===== src/rtl/intersection_phase_scheduler_pkg.sv =====
// Shared types and key-bus constants for the intersection phase scheduler.
// Direction indices double as bit positions in the req/ped_req/grant vectors.
package intersection_pkg;

  typedef enum logic [2:0] {
    PH_IDLE   = 3'd0,
    PH_GREEN  = 3'd1,
    PH_YELLOW = 3'd2,
    PH_ALLRED = 3'd3,
    PH_EMERG  = 3'd4
  } phase_e;

  typedef enum logic [1:0] {
    DIR_N = 2'd0,
    DIR_W = 2'd1,
    DIR_E = 2'd2,
    DIR_S = 2'd3
  } dir_e;

  // Indexed by direction: N, W, E, S
  localparam logic [9:0] KEY_GRN  [4] = '{10'h002, 10'h080, 10'h008, 10'h200};
  localparam logic [9:0] KEY_WALK [4] = '{10'h001, 10'h010, 10'h040, 10'h100};

  function automatic logic [3:0] dirOneHot(input logic [1:0] dir);
    return 4'b0001 << dir;
  endfunction

endpackage


===== src/rtl/intersection_phase_scheduler_rr_arbiter4.sv =====
// Four-way round-robin pick: first set candidate bit after the pointer,
// wrapping around, with the pointer's own direction searched last.
module rr_arbiter4
  import intersection_pkg::*;
(
  input  logic [3:0] i_cand,
  input  logic [1:0] i_ptr,
  output logic [1:0] o_win,
  output logic       o_any
);

  // Walk from farthest to nearest so the nearest hit is the last write
  always_comb begin
    o_win = i_ptr + 2'd1;
    for (int k = 4; k >= 1; k--) begin
      if (i_cand[i_ptr + 2'(k)]) begin
        o_win = i_ptr + 2'(k);
      end
    end
  end

  assign o_any = |i_cand;

endmodule


===== src/rtl/intersection_phase_scheduler.sv =====
// Round-robin green/yellow/all-red scheduler for a four-way intersection,
// driving the datapath key bus with a one-cycle strobe and emergency pre-empt.
module intersection_phase_scheduler
  import intersection_pkg::*;
#(
  parameter int GREEN_CYC  = 20,
  parameter int YELLOW_CYC = 4,
  parameter int ALLRED_CYC = 2,
  parameter int WALK_CYC   = 16,
  parameter int TW         = 8
) (
  input  logic        i_clk,
  input  logic        i_rst,
  input  logic [3:0]  i_req,
  input  logic [3:0]  i_ped_req,
  input  logic        i_emerg,
  input  logic [1:0]  i_emerg_dir,
  output logic [9:0]  o_key_out,
  output logic        o_key_stb,
  output logic [2:0]  o_phase,
  output logic [3:0]  o_grant,
  output logic        o_all_red,
  output logic [3:0]  o_ped_pend
);

  localparam int GREEN_WALK_CYC = (WALK_CYC > GREEN_CYC) ? WALK_CYC : GREEN_CYC;

  localparam logic [TW-1:0] GREEN_LOAD      = TW'(GREEN_CYC - 1);
  localparam logic [TW-1:0] GREEN_WALK_LOAD = TW'(GREEN_WALK_CYC - 1);
  localparam logic [TW-1:0] YELLOW_LOAD     = TW'(YELLOW_CYC - 1);
  localparam logic [TW-1:0] ALLRED_LOAD     = TW'(ALLRED_CYC - 1);

  phase_e        r_state;
  phase_e        w_nextState;
  logic [TW-1:0] r_timer;
  logic [TW-1:0] w_nextTimer;
  logic [1:0]    r_ptr;
  logic [1:0]    w_nextPtr;
  logic [1:0]    r_servedDir;
  logic [1:0]    w_nextDir;
  logic [3:0]    r_pedPend;
  logic [3:0]    w_nextPedPend;
  logic [3:0]    w_pedSeen;
  logic [3:0]    w_cand;
  logic [1:0]    w_win;
  logic          w_any;
  logic          w_timerDone;
  logic          w_enterGreen;
  logic          w_enterEmerg;
  logic [9:0]    w_nextKeyOut;
  logic          w_nextKeyStb;
  logic [3:0]    w_nextGrant;
  logic          w_nextAllRed;

  assign w_cand      = i_req | r_pedPend;
  assign w_pedSeen   = r_pedPend | i_ped_req;
  assign w_timerDone = (r_timer == '0);

  rr_arbiter4 u_arbiter (
    .i_cand (w_cand),
    .i_ptr  (r_ptr),
    .o_win  (w_win),
    .o_any  (w_any)
  );

  always_comb begin
    w_nextState   = r_state;
    w_nextTimer   = w_timerDone ? '0 : r_timer - TW'(1);
    w_nextPtr     = r_ptr;
    w_nextDir     = r_servedDir;
    w_nextPedPend = w_pedSeen;
    w_nextKeyOut  = '0;
    w_nextKeyStb  = 1'b0;
    w_enterGreen  = 1'b0;
    w_enterEmerg  = 1'b0;

    unique case (r_state)
      PH_IDLE: begin
        if (i_emerg) begin
          w_enterEmerg = 1'b1;
        end else if (w_any) begin
          w_enterGreen = 1'b1;
        end
      end
      PH_GREEN: begin
        if (i_emerg || w_timerDone) begin
          w_nextState = PH_YELLOW;
          w_nextTimer = YELLOW_LOAD;
        end
      end
      PH_YELLOW: begin
        if (w_timerDone) begin
          w_nextState = PH_ALLRED;
          w_nextTimer = ALLRED_LOAD;
        end
      end
      PH_ALLRED: begin
        if (w_timerDone) begin
          if (i_emerg) begin
            w_enterEmerg = 1'b1;
          end else if (w_any) begin
            w_enterGreen = 1'b1;
          end else begin
            w_nextState = PH_IDLE;
          end
        end
      end
      PH_EMERG: begin
        if (!i_emerg) begin
          w_nextState = PH_YELLOW;
          w_nextTimer = YELLOW_LOAD;
        end
      end
      default: w_nextState = PH_IDLE;
    endcase

    // A press for the winner on the entry edge counts as already served
    if (w_enterGreen) begin
      w_nextState   = PH_GREEN;
      w_nextDir     = w_win;
      w_nextPtr     = w_win;
      w_nextPedPend = w_pedSeen & ~dirOneHot(w_win);
      w_nextTimer   = r_pedPend[w_win] ? GREEN_WALK_LOAD : GREEN_LOAD;
      w_nextKeyOut  = KEY_GRN[w_win] | (r_pedPend[w_win] ? KEY_WALK[w_win] : 10'h000);
      w_nextKeyStb  = 1'b1;
    end

    if (w_enterEmerg) begin
      w_nextState  = PH_EMERG;
      w_nextDir    = i_emerg_dir;
      w_nextPtr    = i_emerg_dir;
      w_nextTimer  = '0;
      w_nextKeyOut = KEY_GRN[i_emerg_dir];
      w_nextKeyStb = 1'b1;
    end

    w_nextGrant  = (w_nextState == PH_GREEN || w_nextState == PH_YELLOW ||
                    w_nextState == PH_EMERG) ? dirOneHot(w_nextDir) : 4'b0000;
    w_nextAllRed = (w_nextState == PH_IDLE || w_nextState == PH_ALLRED);
  end

  always_ff @(posedge i_clk) begin
    if (i_rst) begin
      r_state     <= PH_IDLE;
      r_timer     <= '0;
      r_ptr       <= DIR_S;
      r_servedDir <= DIR_N;
      r_pedPend   <= '0;
      o_key_out   <= '0;
      o_key_stb   <= 1'b0;
      o_grant     <= '0;
      o_all_red   <= 1'b1;
    end else begin
      r_state     <= w_nextState;
      r_timer     <= w_nextTimer;
      r_ptr       <= w_nextPtr;
      r_servedDir <= w_nextDir;
      r_pedPend   <= w_nextPedPend;
      o_key_out   <= w_nextKeyOut;
      o_key_stb   <= w_nextKeyStb;
      o_grant     <= w_nextGrant;
      o_all_red   <= w_nextAllRed;
    end
  end

  assign o_phase    = r_state;
  assign o_ped_pend = r_pedPend;

endmodule

===== config.mk =====
export PLATFORM = asap7
export DESIGN_NAME = intersection_phase_scheduler
export DESIGN_NICKNAME = d
export VERILOG_FILES = /design/src/rtl/intersection_phase_scheduler_pkg.sv /design/src/rtl/intersection_phase_scheduler_rr_arbiter4.sv /design/src/rtl/intersection_phase_scheduler.sv
export SDC_FILE = /design/constraint.sdc
export NUM_CORES = 1
export LEC_CHECK = 0
export ABC_AREA = 1
export BUFFER_PORTS_ARGS = -buffer_cell BUFx2_ASAP7_75t_R
export CORE_UTILIZATION = 57
export CORNER = BC
export CTS_CLUSTER_SIZE = 16
export DETAILED_ROUTE_END_ITERATION = 8
export GPL_TIMING_DRIVEN = 1
export PLACE_DENSITY = 0.81
export SLEW_MARGIN = 20
export SYNTH_ARGS = -nofsm -noshare
export SYNTH_HDL_FRONTEND = slang
export SYNTH_HIERARCHICAL = 1
export SYNTH_MINIMUM_KEEP_SIZE = 0
export SYNTH_SLANG_ARGS = --single-unit

===== constraint.sdc =====
# times in ps, capacitances in fF
create_clock -name i_clk -period 290 [get_ports i_clk]
set_input_delay 43.5 -clock i_clk [delete_from_list [all_inputs] [get_ports i_clk]]
set_output_delay 43.5 -clock i_clk [all_outputs]
set_load 0.5 [all_outputs]

[After elaboration in Yosys (flattened, before gate mapping)]
Index checks and enable logic that the tools add are counted.
Storage, ports and cells
  register bits after elaboration: 35
  latch bits: 0
  RAM bits: 0
  ROM bits: 0
  bits of input ports: 13
  output and inout port bits: 23
  logic and storage cells: 106
  memories: 0
Cells by class
  add/subtract/negate cells: 4
  $mul: 0
  divide/modulo/power cells: 0
  order comparisons: 7
  equal/unequal tests: 8
  shift operators: 2
  muxes and demuxes: 55
  bitwise gates (word level): 8
  reductions and logical operators: 12
Operators with widths (number)
  two-way mux 10 bit: 9
  binary-select mux 10 bit (select 2 bit): 3
  two-way mux 8 bit: 4
  two-way mux 3 bit: 8
  one-hot mux 8 bit (3 select lines): 1
  two-way mux 2 bit: 8
  < comparator 2 x 3 -> 1 bit (second input constant): 5
  one-hot mux 3 bit (5 select lines): 1
  equality test 3 x 2 -> 1 bit (second input constant): 4
  two-way mux 1 bit: 12
  binary-select mux 1 bit (select 2 bit): 5
  bitwise OR 10 bit: 1
  logical NOT 8 bit: 1
  bitwise OR 4 bit: 2
  left shift 1 x 2 -> 4 bit (first input constant): 2
  subtractor 8 x 1 -> 8 bit (second input constant): 1
  equality test 3 x 1 -> 1 bit (second input constant): 2
  equality test 3 bit (second input constant): 2
  >= comparator 3 bit (second input constant): 2
  logical NOT 3 bit: 2
  inverter 2 -> 3 bit: 2
  two-way mux 5 bit: 1
  adder 2 bit (second input constant): 2
  AND 4 bit: 1
  other kinds (10): 15

[Logic depth before layout (Yosys ltp)]
Gate-level depths: netlist of the first run.
  depth after elaboration: 15
  depth in mapped cells: 17

[Modules after synthesis]
Netlist of the first run, hierarchy kept.
Modules (own cells, without submodules)
  intersection_phase_scheduler: instances 1, cells an instance 203, area an instance 24.247 um^2, seq. area each 9.623 um^2
  rr_arbiter4: instances 1, cells an instance 50, area an instance 4.811 um^2, seq. area each 0.000 um^2

[Least setup slack after synthesis of the first run]
No wires, ideal clock.
  path type: register to register
  start point: register r_ptr[0]
  end point: register o_grant[1]
  library setup time: 13.8 ps
  arrival: 258.8 ps
  data required time: 276.2 ps
  slack: 17.4 ps
  stages on the path, launching flop included: 17
  buffers on the path: 2
  clock period less this slack: 272.6 ps
  cells stage by stage: DFFHQNx1 INVx1 BUFx6f XOR2x2 INVx4 NOR2x2 NOR2x2 INVx1 OAI21x1 NAND2x2 BUFx2 INVx1 NOR2x1 NOR2x1 INVx1 NOR2x1 NOR3x1
On the way
  longest elaborated chain between the ends: 9
  elaborated cells on any way between the ends: 18
  classes of those cells: add/sub (3); shift (1); mux (14)
RTL lines
  start: declaration: line intersection_phase_scheduler.sv:37  | logic [1:0] r_ptr;
  start signal: assignment: line intersection_phase_scheduler.sv:156  | r_ptr <= w_nextPtr;
  adder 2 bit / binary-select mux 1 bit (select 2 bit) (equally long branches): line intersection_phase_scheduler_rr_arbiter4.sv:16, intersection_phase_scheduler_rr_arbiter4.sv:17
  binary-select mux 1 bit (select 2 bit) / two-way mux 1 bit (equally long branches): line intersection_phase_scheduler_rr_arbiter4.sv:16  | if (i_cand[i_ptr + 2'(k)]) begin
  two-way mux 1 bit (not written as such) / two-way mux 2 bit (equally long branches): line intersection_phase_scheduler_rr_arbiter4.sv:16
  two-way mux 2 bit (2 in a row): line intersection_phase_scheduler_rr_arbiter4.sv:16
  two-way mux 2 bit *: line intersection_phase_scheduler_rr_arbiter4.sv:16
  via w_win[0]: line intersection_phase_scheduler.sv:45  | logic [1:0] w_win;
  two-way mux 2 bit *: line intersection_phase_scheduler.sv:118  | if (w_enterGreen) begin
  two-way mux 2 bit *: line intersection_phase_scheduler.sv:128  | if (w_enterEmerg) begin
  left shift 1 x 2 -> 4 bit *: line intersection_phase_scheduler_pkg.sv:25  | return 4'b0001 << dir;
  end signal: assignment: line intersection_phase_scheduler.sv:161  | o_grant <= w_nextGrant;
  end: declaration: line intersection_phase_scheduler.sv:21  | output logic [3:0] o_grant,
The timed path passes the listed nets; every way through them passes the cells marked *. The select of a mux whose other input is x is not followed.
A chain may end at the register's enable or synchronous reset.

[Worst setup path after layout of the first run]
  start point: register r_pedPend[1] (netlist: o_ped_pend[1])
  end point: register o_grant[3]
On the way
  elaborated cells on any way between the ends: 34
  classes of those cells: eq/ne (3); shift (1); mux (24); bitwise (2); reduce/logical (4)
RTL lines
  start: declaration: line intersection_phase_scheduler.sv:41  | logic [3:0] r_pedPend;
  start signal: assignment: line intersection_phase_scheduler.sv:158  | r_pedPend <= w_nextPedPend;
  bitwise OR 4 bit *: line intersection_phase_scheduler.sv:55  | assign w_cand = i_req | r_pedPend;
  via w_cand[1]: line intersection_phase_scheduler.sv:44  | logic [3:0] w_cand;
  binary-select mux 1 bit (select 2 bit): line intersection_phase_scheduler_rr_arbiter4.sv:16
  two-way mux 1 bit (not written as such): line intersection_phase_scheduler_rr_arbiter4.sv:16
  two-way mux 2 bit (3 in a row): line intersection_phase_scheduler_rr_arbiter4.sv:16
  two-way mux 2 bit *: line intersection_phase_scheduler_rr_arbiter4.sv:16
  via w_win[0]: line intersection_phase_scheduler.sv:45
  two-way mux 2 bit *: line intersection_phase_scheduler.sv:118
  two-way mux 2 bit *: line intersection_phase_scheduler.sv:128
  left shift 1 x 2 -> 4 bit *: line intersection_phase_scheduler_pkg.sv:25
Marked as above.

==> reports/metrics.yaml, run 1 <==
worst_hold_path:
  holdCritStartpoint: "i_rst"
  hold_class: "in2reg"
  min_to: "o_key_out[7]$_SDFF_PP0_"
  min_path_cells: 2
synth:
  synth.distinct_cells: 26
  synth_commonest_cells: "45 x INVx1, 41 x NOR2x1, 33 x DFFHQNx1"
  synth-seq-cells: 33
  synth_ff_type: "DFFHQNx1"
  yosysMostFrequentCell: "INVx1"
  synth_area_per_cell_um2: 0.115
  ys_warn_count: 33
  synthCells: 253
  synthesis.area_um2: 29.1
  postSynth.asyncResetShare: 0
  seq_area_frac_synth: 0.331
  synth_area_leader_cell: "DFFHQNx1"
  synth_top_area_share: 0.331
  yosys-top-cells-area: "DFFHQNx1 33%, NOR2x1 12%, NAND2x1 9.3%, INVx1 6.8%, AOI21x1 5.6%"
cts:
  htree_num_levels: 2
  cts_sinks: 33
  cts_root_buf: "BUFx2"
  cts_buffer_depth: 2
  cts_tree: "built"
  clk_latency_ps: 37
  numCtsBuffers: 5
  cts.clk_slew.worst_paths_ps: 23
timing:
  skew_ps: 2.97
  grt_setup_unrepaired: "no"
  fin_crit_sh: 0.950
  hold_violations: 0
  slew_violations: 0
  tns_ps: 0
  maxSlewHeadroom: 0.841
  fin_crit_ps: 276
  tightest_slew_ps: 50.9
  setup_viol_count_final: 0
  fmax_mhz: 3630
drt:
  routed_wirelength_um: 462
  post-route-drc-count: 0
  post_drt_wl_per_cell_um: 1.34
  dr_total_vias: 1952
  wl_m4_um: 30
  vias_per_cell: 5.67
  antenna_left: 0
  drt-pass1-iter-count: 4
  wl_m2_um: 188
  drtIter0Drc: 29
  wl_m3_um: 225
place:
  gp_congestion: 0.546
  hpwlAfterDp_um: 386
  portBuffers: 33
layout:
  insertedDiodeCount: 0
  area_growth_pct: 16.3
  layout.nets: 305
  layout-drive-gt1-share: 0.298
floorplanning:
  row_count: 26
  dieArea_um2: 83.5
  ios: 36
  fp.coreArea_um2: 49.7
  dieWidth_um: 9.14
  initial_core_util: 0.585
  chipHeight_um: 9.14
critical_path:
  worstPathMaxFanout: 8
  cp-start-kind: "flop"
  r2r-start: "o_ped_pend[1]$_SDFF_PP0_"
  path_buf_inv: 5
  max_stage_delay_ps: 38
  critPathTopFamily: "simple AND/OR/NAND/NOR gates"
  r2r_slack_ps: 14
  arrival_ps: 302
  r2r-end: "o_grant[3]$_SDFF_PP0_"
  cpMostUsedCell: "NOR2x1"
  end_kind: "flop"
  cp_slowest_cell: "DFFHQNx1"
  path_class: "reg2reg"
  r2r_cells: 16
  worstPathRequired_ps: 317
  path_cells: "INVx1 -> OR2x2 -> INVx1 -> NOR2x1 -> NOR2x1 -> NOR2x1 -> NOR2x2 -> INVx1 -> OAI21x1 -> NAND2x2 -> INVx1 -> NOR2x1 -> NOR2x1 -> INVx1 -> NOR2x1 -> NOR3x1"
pwr:
  finalPower_w: 0.00125
  p_leak_nw: 20.0
  vdd_drop_max_mv: 6.52
  power_density_nw_per_um2: 37100
global_route:
  overflow: 0
  grt_max_degree: 11
  grt_pass1_wl_um: 777
  grtUsageTotal: 0.0701
  grt_pass1_vias: 1911
flow_run:
  maxCapViolations: 0
status:
  outcome: "finished, final reports clean"
==> worst max path at each step <==
stage,endpoint,slack (ps),cells after the start,startpoint
global placement,o_key_out[4]$_SDFF_PP0_,13,14,i_req[1]
floorplan,o_grant[1]$_SDFF_PP0_,17,16,r_ptr[0]$_SDFFE_PP1P_
finish,o_grant[3]$_SDFF_PP0_,14,16,o_ped_pend[1]$_SDFF_PP0_
detailed placement,o_key_out[6]$_SDFF_PP0_,12,15,i_req[1]
global route,o_grant[3]$_SDFF_PP0_,2,16,o_ped_pend[1]$_SDFF_PP0_
CTS,o_grant[3]$_SDFF_PP0_,9,15,r_ptr[0]$_SDFFE_PP1P_
==> registers in the layout (all words and copies together), names as in the netlist <==
register and count:
o_phase 3, r_ptr 2, o_grant 4, r_timer 8
o_key_out 8, o_ped_pend 4, o_key_stb 1, r_servedDir 2
o_all_red 1
==> cell families after synthesis <==
family,share of synthesized area
flip-flops,0.331
AO/OA/AOI/OAI,0.193
other,0.00151
XOR/XNOR,0.0110
buffers and inverters,0.0968
AND/OR/NAND/NOR,0.367
==> report_power, final <==
group / total [W] / switching, W / internal (W)
Clock: 0.000136 / 0.0000592 / 0.0000771
Sequential: 0.000318 / 0.0000452 / 0.000273
Combinational: 0.000799 / 0.000490 / 0.000310
Total: 0.00125 / 0.000594 / 0.000660
==> area by class of cell <==
cell class | instances | area [um^2]
Tie cell | 2 | 0.0875
Clock buffer | 7 | 0.919
Timing Repair Buffer | 37 | 2.76
Multi-Input combinational cell | 163 | 16.6
Tap cell | 52 | 1.52
Sequential cell | 33 | 9.62
Fill cell | 278 | 15.9
Inverter | 50 | 2.32
==> through the flow <==
| step | util | hold slack, ps | instance area, um^2 | setup slack [ps] | instances |
|---|---|---|---|---|---|
| 5_1_grt | 0.681 | 17.9 | 33.8 | 2.16 | 344 |
| 3_3_place_gp | 0.660 | 47.5 | 32.8 | 13.0 | 336 |
| 4_1_cts | 0.679 | 19.1 | 33.7 | 9.38 | 343 |
| 3_5_place_dp | 0.660 | 48.6 | 32.8 | 11.7 | 336 |
| 2_1_floorplan | - | 46.5 | 29.1 | 17.4 | 254 |
| 6_report | 0.681 | 19.7 | 33.8 | 14.4 | 344 |
==> timing repair <==
item,CTS,global route
setup buffers,0,1
hold buffers,0,0
gates resized for setup,0,1
endpoints found under the setup margin,0,3
==> layout by cell type, fill, tap and decap left out, drive strengths merged, types with 3 or more instances in the layout <==
master  count
NAND2      35
AO21        5
AND2        8
NOR2       44
OA211       5
AOI21      14
INV        50
OR2         5
OAI21      14
NAND3       3
BUF        44
OA21       10
NOR3        4
DFFHQN     33
AND3       10
==> layer usage <==
layer  track usage  part of all wire  up-vias
M6               0                 0        0
M1               -                 -      855
M7               0                 0        -
M2           0.147              0.41      985
M5          0.0230             0.037        0
M4          0.0263             0.065       27
M3           0.143              0.49       85
Note: power is estimated with default switching activity, not from simulation.
==> inputs of run 2 (changes only) <==
- SETUP_SLACK_MARGIN: unset -> 40.0
==> run 2 against run 1 <==
  * Count of clock-buffer cells in the layout increased by 1
  * Critical path type unchanged
  * First-iteration DRC count increased by 28%
  * Design area increased by 5.6%
  * Utilization increased by 3.8 points
  * Clock power about the same
  * Power increased by 9.8%
  * Global-route usage increased by 0.45 points
  * Final cell count increased by 4.7%
  * Clock skew increased by 0.58 ps
  * Critical endpoint is now o_key_out[4]$_SDFF_PP0_
  * Maximum frequency increased by 3.2%
==> reports/metrics.yaml, run 2 (synthesis results as in run 1) <==
drt:
  drtIter0Drc: 37
  antenna_left: 0
  drt-pass1-iter-count: 3
  vias_per_cell: 5.73
  dr_total_vias: 2061
  routed_wirelength_um: 506
  post_drt_wl_per_cell_um: 1.41
  post-route-drc-count: 0
floorplanning:
  row_count: 26
  fp.coreArea_um2: 49.7
  ios: 36
  dieArea_um2: 83.5
  dieWidth_um: 9.14
  chipHeight_um: 9.14
  initial_core_util: 0.585
layout:
  mostFrequentLayoutCell: "BUFx2"
  insertedDiodeCount: 0
  area_growth_pct: 22.8
  layout-drive-gt1-share: 0.386
  final_cell_mix: "40 x BUFx2, 38 x NOR2x1, 35 x INVx1, 33 x DFFHQNx1, 28 x NAND2x1"
  reg_top3: "o_key_out: 8 flops, r_timer: 8 flops"
  layout.nets: 320
  fin_cells: 360
timing:
  hold_violations: 0
  fmax_mhz: 3740
  fin_crit_sh: 0.921
  tns_ps: 0
  fin_crit_ps: 267
  skew_ps: 3.55
  slew_violations: 0
  grt_setup_unrepaired: "yes"
  setup_viol_count_final: 0
  maxSlewHeadroom: 0.830
  tightest_slew_ps: 54.4
place:
  dp_cells: 336
  gp_congestion: 0.537
  hpwlAfterDp_um: 387
  portBuffers: 33
cts:
  cts_sinks: 33
  postCtsHoldBufs: 0
  numCtsBuffers: 5
  htree_num_levels: 2
  cts.clk_slew.worst_paths_ps: 23
  clk_latency_ps: 37
  cts_root_buf: "BUFx2"
  cts_tree: "built"
  cts_buffer_depth: 2
global_route:
  grt_pass1_vias: 1941
  grt_pass1_wl_um: 829
  grtUsageTotal: 0.0745
  grt_max_degree: 11
  overflow: 0
worst_hold_path:
  hold_class: "in2reg"
critical_path:
  max_stage_delay_ps: 43
  critPathTopFamily: "simple AND/OR/NAND/NOR gates"
  cp_slowest_cell: "DFFHQNx1"
  arrival_ps: 296
  path_cells: "INVx2 -> XOR2x2 -> BUFx3 -> NOR2x1 -> NOR2x1 -> AOI21x1 -> OAI21x1 -> NAND2x2 -> NOR2x1 -> AO21x1 -> AO221x1 -> AND3x2 -> AND3x1"
  cp-start-kind: "flop"
  path_buf_inv: 2
  worstPathRequired_ps: 319
  cpMostUsedCell: "NOR2x1"
  path_class: "reg2reg"
  worstPathMaxFanout: 7
  end_kind: "flop"
pwr:
  p_leak_nw: 21.8
  power_density_nw_per_um2: 38600
  vdd_drop_max_mv: 7.35
status:
  outcome: "finished, final reports clean"
flow_run:
  maxCapViolations: 0
==> run 2: changes by cell type in the layout (fill, tap and decap cells not counted), sizes merged <==
cell and change:
BUF +16
==> run 2: metrics by stage <==
| stage | worst slack, ps | total power [W] | hold WS, ps | util | cell area (um^2) |
|---|---|---|---|---|---|
| after CTS | 31.2 | 0.00134 | 18.7 | 0.710 | 35.3 |
| after floorplan | 29.5 | 0.00104 | 46.5 | - | 29.3 |
| after detailed placement | 13.9 | 0.00113 | 47.4 | 0.662 | 32.9 |
| final | 22.8 | 0.00138 | 19.1 | 0.718 | 35.7 |
| after global placement | 17.3 | 0.00112 | 47.5 | 0.662 | 32.9 |
| after global routing | 15.5 | 0.00142 | 17.9 | 0.718 | 35.7 |
==> run 2: area by class of cell <==
cell class,instances,area (um^2)
clock buffer,8,0.948
fill,270,14.0
inverter,50,2.46
multi-input combinational,163,16.9
sequential,33,9.62
tap,52,1.52
tie,2,0.0875
timing repair buffer,52,4.10
==> run 2: worst paths after layout <==
path                             start                       to  slack (ps)  depth (start not counted)
min                              i_rst  o_key_out[3]$_SDFF_PP0_          19                          2
max reg2reg      r_ptr[0]$_SDFFE_PP1P_  o_key_out[4]$_SDFF_PP0_          23                         13
min reg2reg  r_servedDir[0]$_SDFF_PP0_    o_grant[2]$_SDFF_PP0_          50                          2
max              r_ptr[0]$_SDFFE_PP1P_  o_key_out[4]$_SDFF_PP0_          23                         13
==> run 2: power breakdown <==
group,switching (W),internal (W)
clock network,0.0000585,0.0000776
logic,0.000534,0.000387
registers,0.0000462,0.000273
total,0.000639,0.000737
==> run 2: metal layers <==
metal / vias up / routed length, um / track usage
M7: - / 0 / 0
M6: 0 / 0 / 0
M5: 0 / 16 / 0.0240
M4: 26 / 39 / 0.0287
M3: 77 / 256 / 0.150
M2: 1072 / 194 / 0.158
M1: 886 / - / -
==> run 2: what timing repair did <==
item                       in CTS  in global routing
setup buffers                  12                  4
gates resized for setup        13                  2
pin swaps                      11                  2
setup endpoints to repair      12                 13
==> inputs of run 3 (changes only) <==
==> constraint.sdc (replaced) <==
# times in ps, capacitances in fF
create_clock -name i_clk -period 290 [get_ports i_clk]
set_input_delay 58 -clock i_clk [delete_from_list [all_inputs] [get_ports i_clk]]
set_output_delay 58 -clock i_clk [all_outputs]
set_load 0.5 [all_outputs]
==> run 3 against run 2 <==
  * Critical path depth unchanged
  * Power rose by 1.9%
  * Highest routed layer unchanged
  * Flip-flop and latch count did not move
  * Critical path type unchanged
  * Sequential share of layout area decreased by 0.70 points
  * Hold slack better by 12 ps
  * Utilization grew 1.9 points
  * Largest cell class unchanged
  * Final cell count up 0.28%
  * Clock power grew 4%
  * Wire length shrank 0.40%
  * Worst setup slack improved by 9.9 ps
  * Maximum frequency grew 3.9%
==> reports/metrics.yaml, run 3 (synthesis results as in run 1) <==
timing:
  maxSlewHeadroom: 0.828
  fmax_mhz: 3890
  fin_ws_ps: 32.8
  slew_violations: 0
  hold_violations: 0
  tightest_slew_ps: 55.0
  skew_ps: 3.72
  fin_crit_sh: 0.887
  setup_viol_count_final: 0
  fin_crit_ps: 257
  tns_ps: 0
  grt_setup_unrepaired: "yes"
place:
  portBuffers: 33
  gp_congestion: 0.521
  hpwlAfterDp_um: 391
  preCtsSetupSlack_ps: 9.84
  dp_cells: 335
critical_path:
  r2r-end: "o_key_out[8]$_SDFF_PP0_"
  r2r_cells: 13
  cp-start-kind: "flop"
  arrival_ps: 287
  worstPathRequired_ps: 320
  r2r-start: "r_ptr[0]$_SDFFE_PP1P_"
  r2r_slack_ps: 33
  worstPathMaxFanout: 7
  end_kind: "flop"
  path_class: "reg2reg"
cts:
  cts_tree: "built"
  clk_latency_ps: 39
  cts_sinks: 33
  cts_buffer_depth: 2
  cts_root_buf: "BUFx2"
  htree_num_levels: 2
  numCtsBuffers: 5
  cts.clk_slew.worst_paths_ps: 27
drt:
  antenna_left: 0
  wl_m4_um: 32
  wl_m3_um: 264
  drtIter0Drc: 31
  wl_m2_um: 187
  routed_wirelength_um: 504
  post-route-drc-count: 0
  vias_per_cell: 5.86
  dr_total_vias: 2117
  post_drt_wl_per_cell_um: 1.40
  drt-pass1-iter-count: 2
pwr:
  pwr-share-clk: 0.102
  p_leak_nw: 23.1
  pwr-share-comb: 0.670
  switchingPower_w: 0.000654
  vdd_drop_max_mv: 7.06
  power.share.switching: 0.466
  sequentialPowerShare: 0.228
  p_int_w: 0.000748
  power_density_nw_per_um2: 38300
floorplanning:
  row_count: 26
  chipHeight_um: 9.14
  dieArea_um2: 83.5
  initial_core_util: 0.585
  ios: 36
  dieWidth_um: 9.14
  fp.coreArea_um2: 49.7
layout:
  fin_cells: 361
  nFillCells: 247
  mostFrequentLayoutCell: "BUFx2"
  reg_top3: "o_key_out: 8 flops, r_timer: 8 flops"
  multi_input_area_um2: 17.7
  regArea_um2: 9.62
  final_cell_mix: "38 x BUFx2, 34 x INVx1, 34 x NOR2x1, 33 x DFFHQNx1, 27 x NAND2x1"
  area_growth_pct: 26.0
  layout-drive-gt1-share: 0.411
  insertedDiodeCount: 0
  layout.nets: 321
global_route:
  grt_pass1_wl_um: 808
  grt_pass1_vias: 1953
  grt_max_degree: 13
  overflow: 0
  grtUsageTotal: 0.0731
worst_hold_path:
  hold_class: "in2reg"
  holdCritStartpoint: "i_rst"
  min_path_cells: 2
  min_to: "o_key_out[3]$_SDFF_PP0_"
status:
  outcome: "finished, final reports clean"
flow_run:
  maxCapViolations: 0
[run 3: cell types whose count changed in the layout (fill, tap and decap cells not counted), moves of 2 or more]
cell / delta
NOR2x1: -4
NOR2x2: +4
OR2x2: -3
OR2x6: +3
BUFx2: -2
BUFx6f: +2
INVx2: +2
[run 3: metrics by stage]
stage / power (W) / cell area (um^2) / util / hold slack [ps]
floorplan: 0.00105 / 29.5 / - / 46.5
global placement: 0.00112 / 33.1 / 0.666 / 47.8
detailed placement: 0.00113 / 33.1 / 0.666 / 48.2
CTS: 0.00133 / 35.1 / 0.707 / 31.4
global route: 0.00145 / 36.6 / 0.738 / 30.5
finish: 0.00140 / 36.6 / 0.738 / 31.4
[run 3: area by class of cell]
| class | instances | share of cell area |
|---|---|---|
| multi-input combinational | 163 | 0.483 |
| tie | 2 | 0.00239 |
| sequential | 33 | 0.263 |
| clock inverter | 2 | 0.00478 |
| clock buffer | 6 | 0.0219 |
| inverter | 50 | 0.0673 |
| tap | 52 | 0.0414 |
| timing repair buffer | 53 | 0.117 |
[run 3: worst max path at each step]
stage,startpoint,to,slack [ps]
floorplan,r_ptr[0]$_SDFFE_PP1P_,o_key_out[6]$_SDFF_PP0_,26
global placement,i_req[1],o_key_out[6]$_SDFF_PP0_,12
detailed placement,i_req[2],o_grant[3]$_SDFF_PP0_,10
CTS,o_ped_pend[2]$_SDFF_PP0_,o_key_out[8]$_SDFF_PP0_,33
global route,r_ptr[0]$_SDFFE_PP1P_,o_key_out[8]$_SDFF_PP0_,24
finish,r_ptr[0]$_SDFFE_PP1P_,o_key_out[8]$_SDFF_PP0_,33
[run 3: critical path, stage by stage (launching register included)]
cell	delay [ps]
DFFHQNx1	44
INVx2	14
BUFx6f	19
AND2x4	18
NOR2x2	12
NOR2x2	10
NOR2x1	11
AOI21x1	11
OAI21x1	11
NAND2x2	19
AND3x1	19
AO221x1	15
AND3x2	24
AND3x1	19
[run 3: routing by layer]
layer,part of all wire,GRT usage,up-vias
M1,-,-,887
M2,0.37,0.148,1109
M3,0.52,0.155,91
M4,0.063,0.0235,30
M5,0.038,0.0275,0
M6,0,0,0
M7,0,0,-
[run 3: power groups by stage]
stage / Clock, W / Combinational (W) / Sequential, W
4_1_cts: 0.000143 / 0.000873 / 0.000319
6_report: 0.000142 / 0.000940 / 0.000320
3_5_place_dp: 0 / 0.000801 / 0.000326
3_3_place_gp: 0 / 0.000797 / 0.000326
2_1_floorplan: 0 / 0.000729 / 0.000321
5_1_grt: 0.000148 / 0.000979 / 0.000323
[run 3: repair_timing]
| item | CTS | global route |
|---|---|---|
| hold buffers | 0 | 0 |
| setup buffers | 10 | 8 |
| endpoints found under the setup margin | 12 | 12 |
| gates resized for setup | 7 | 14 |
| pin swaps | 8 | 15 |
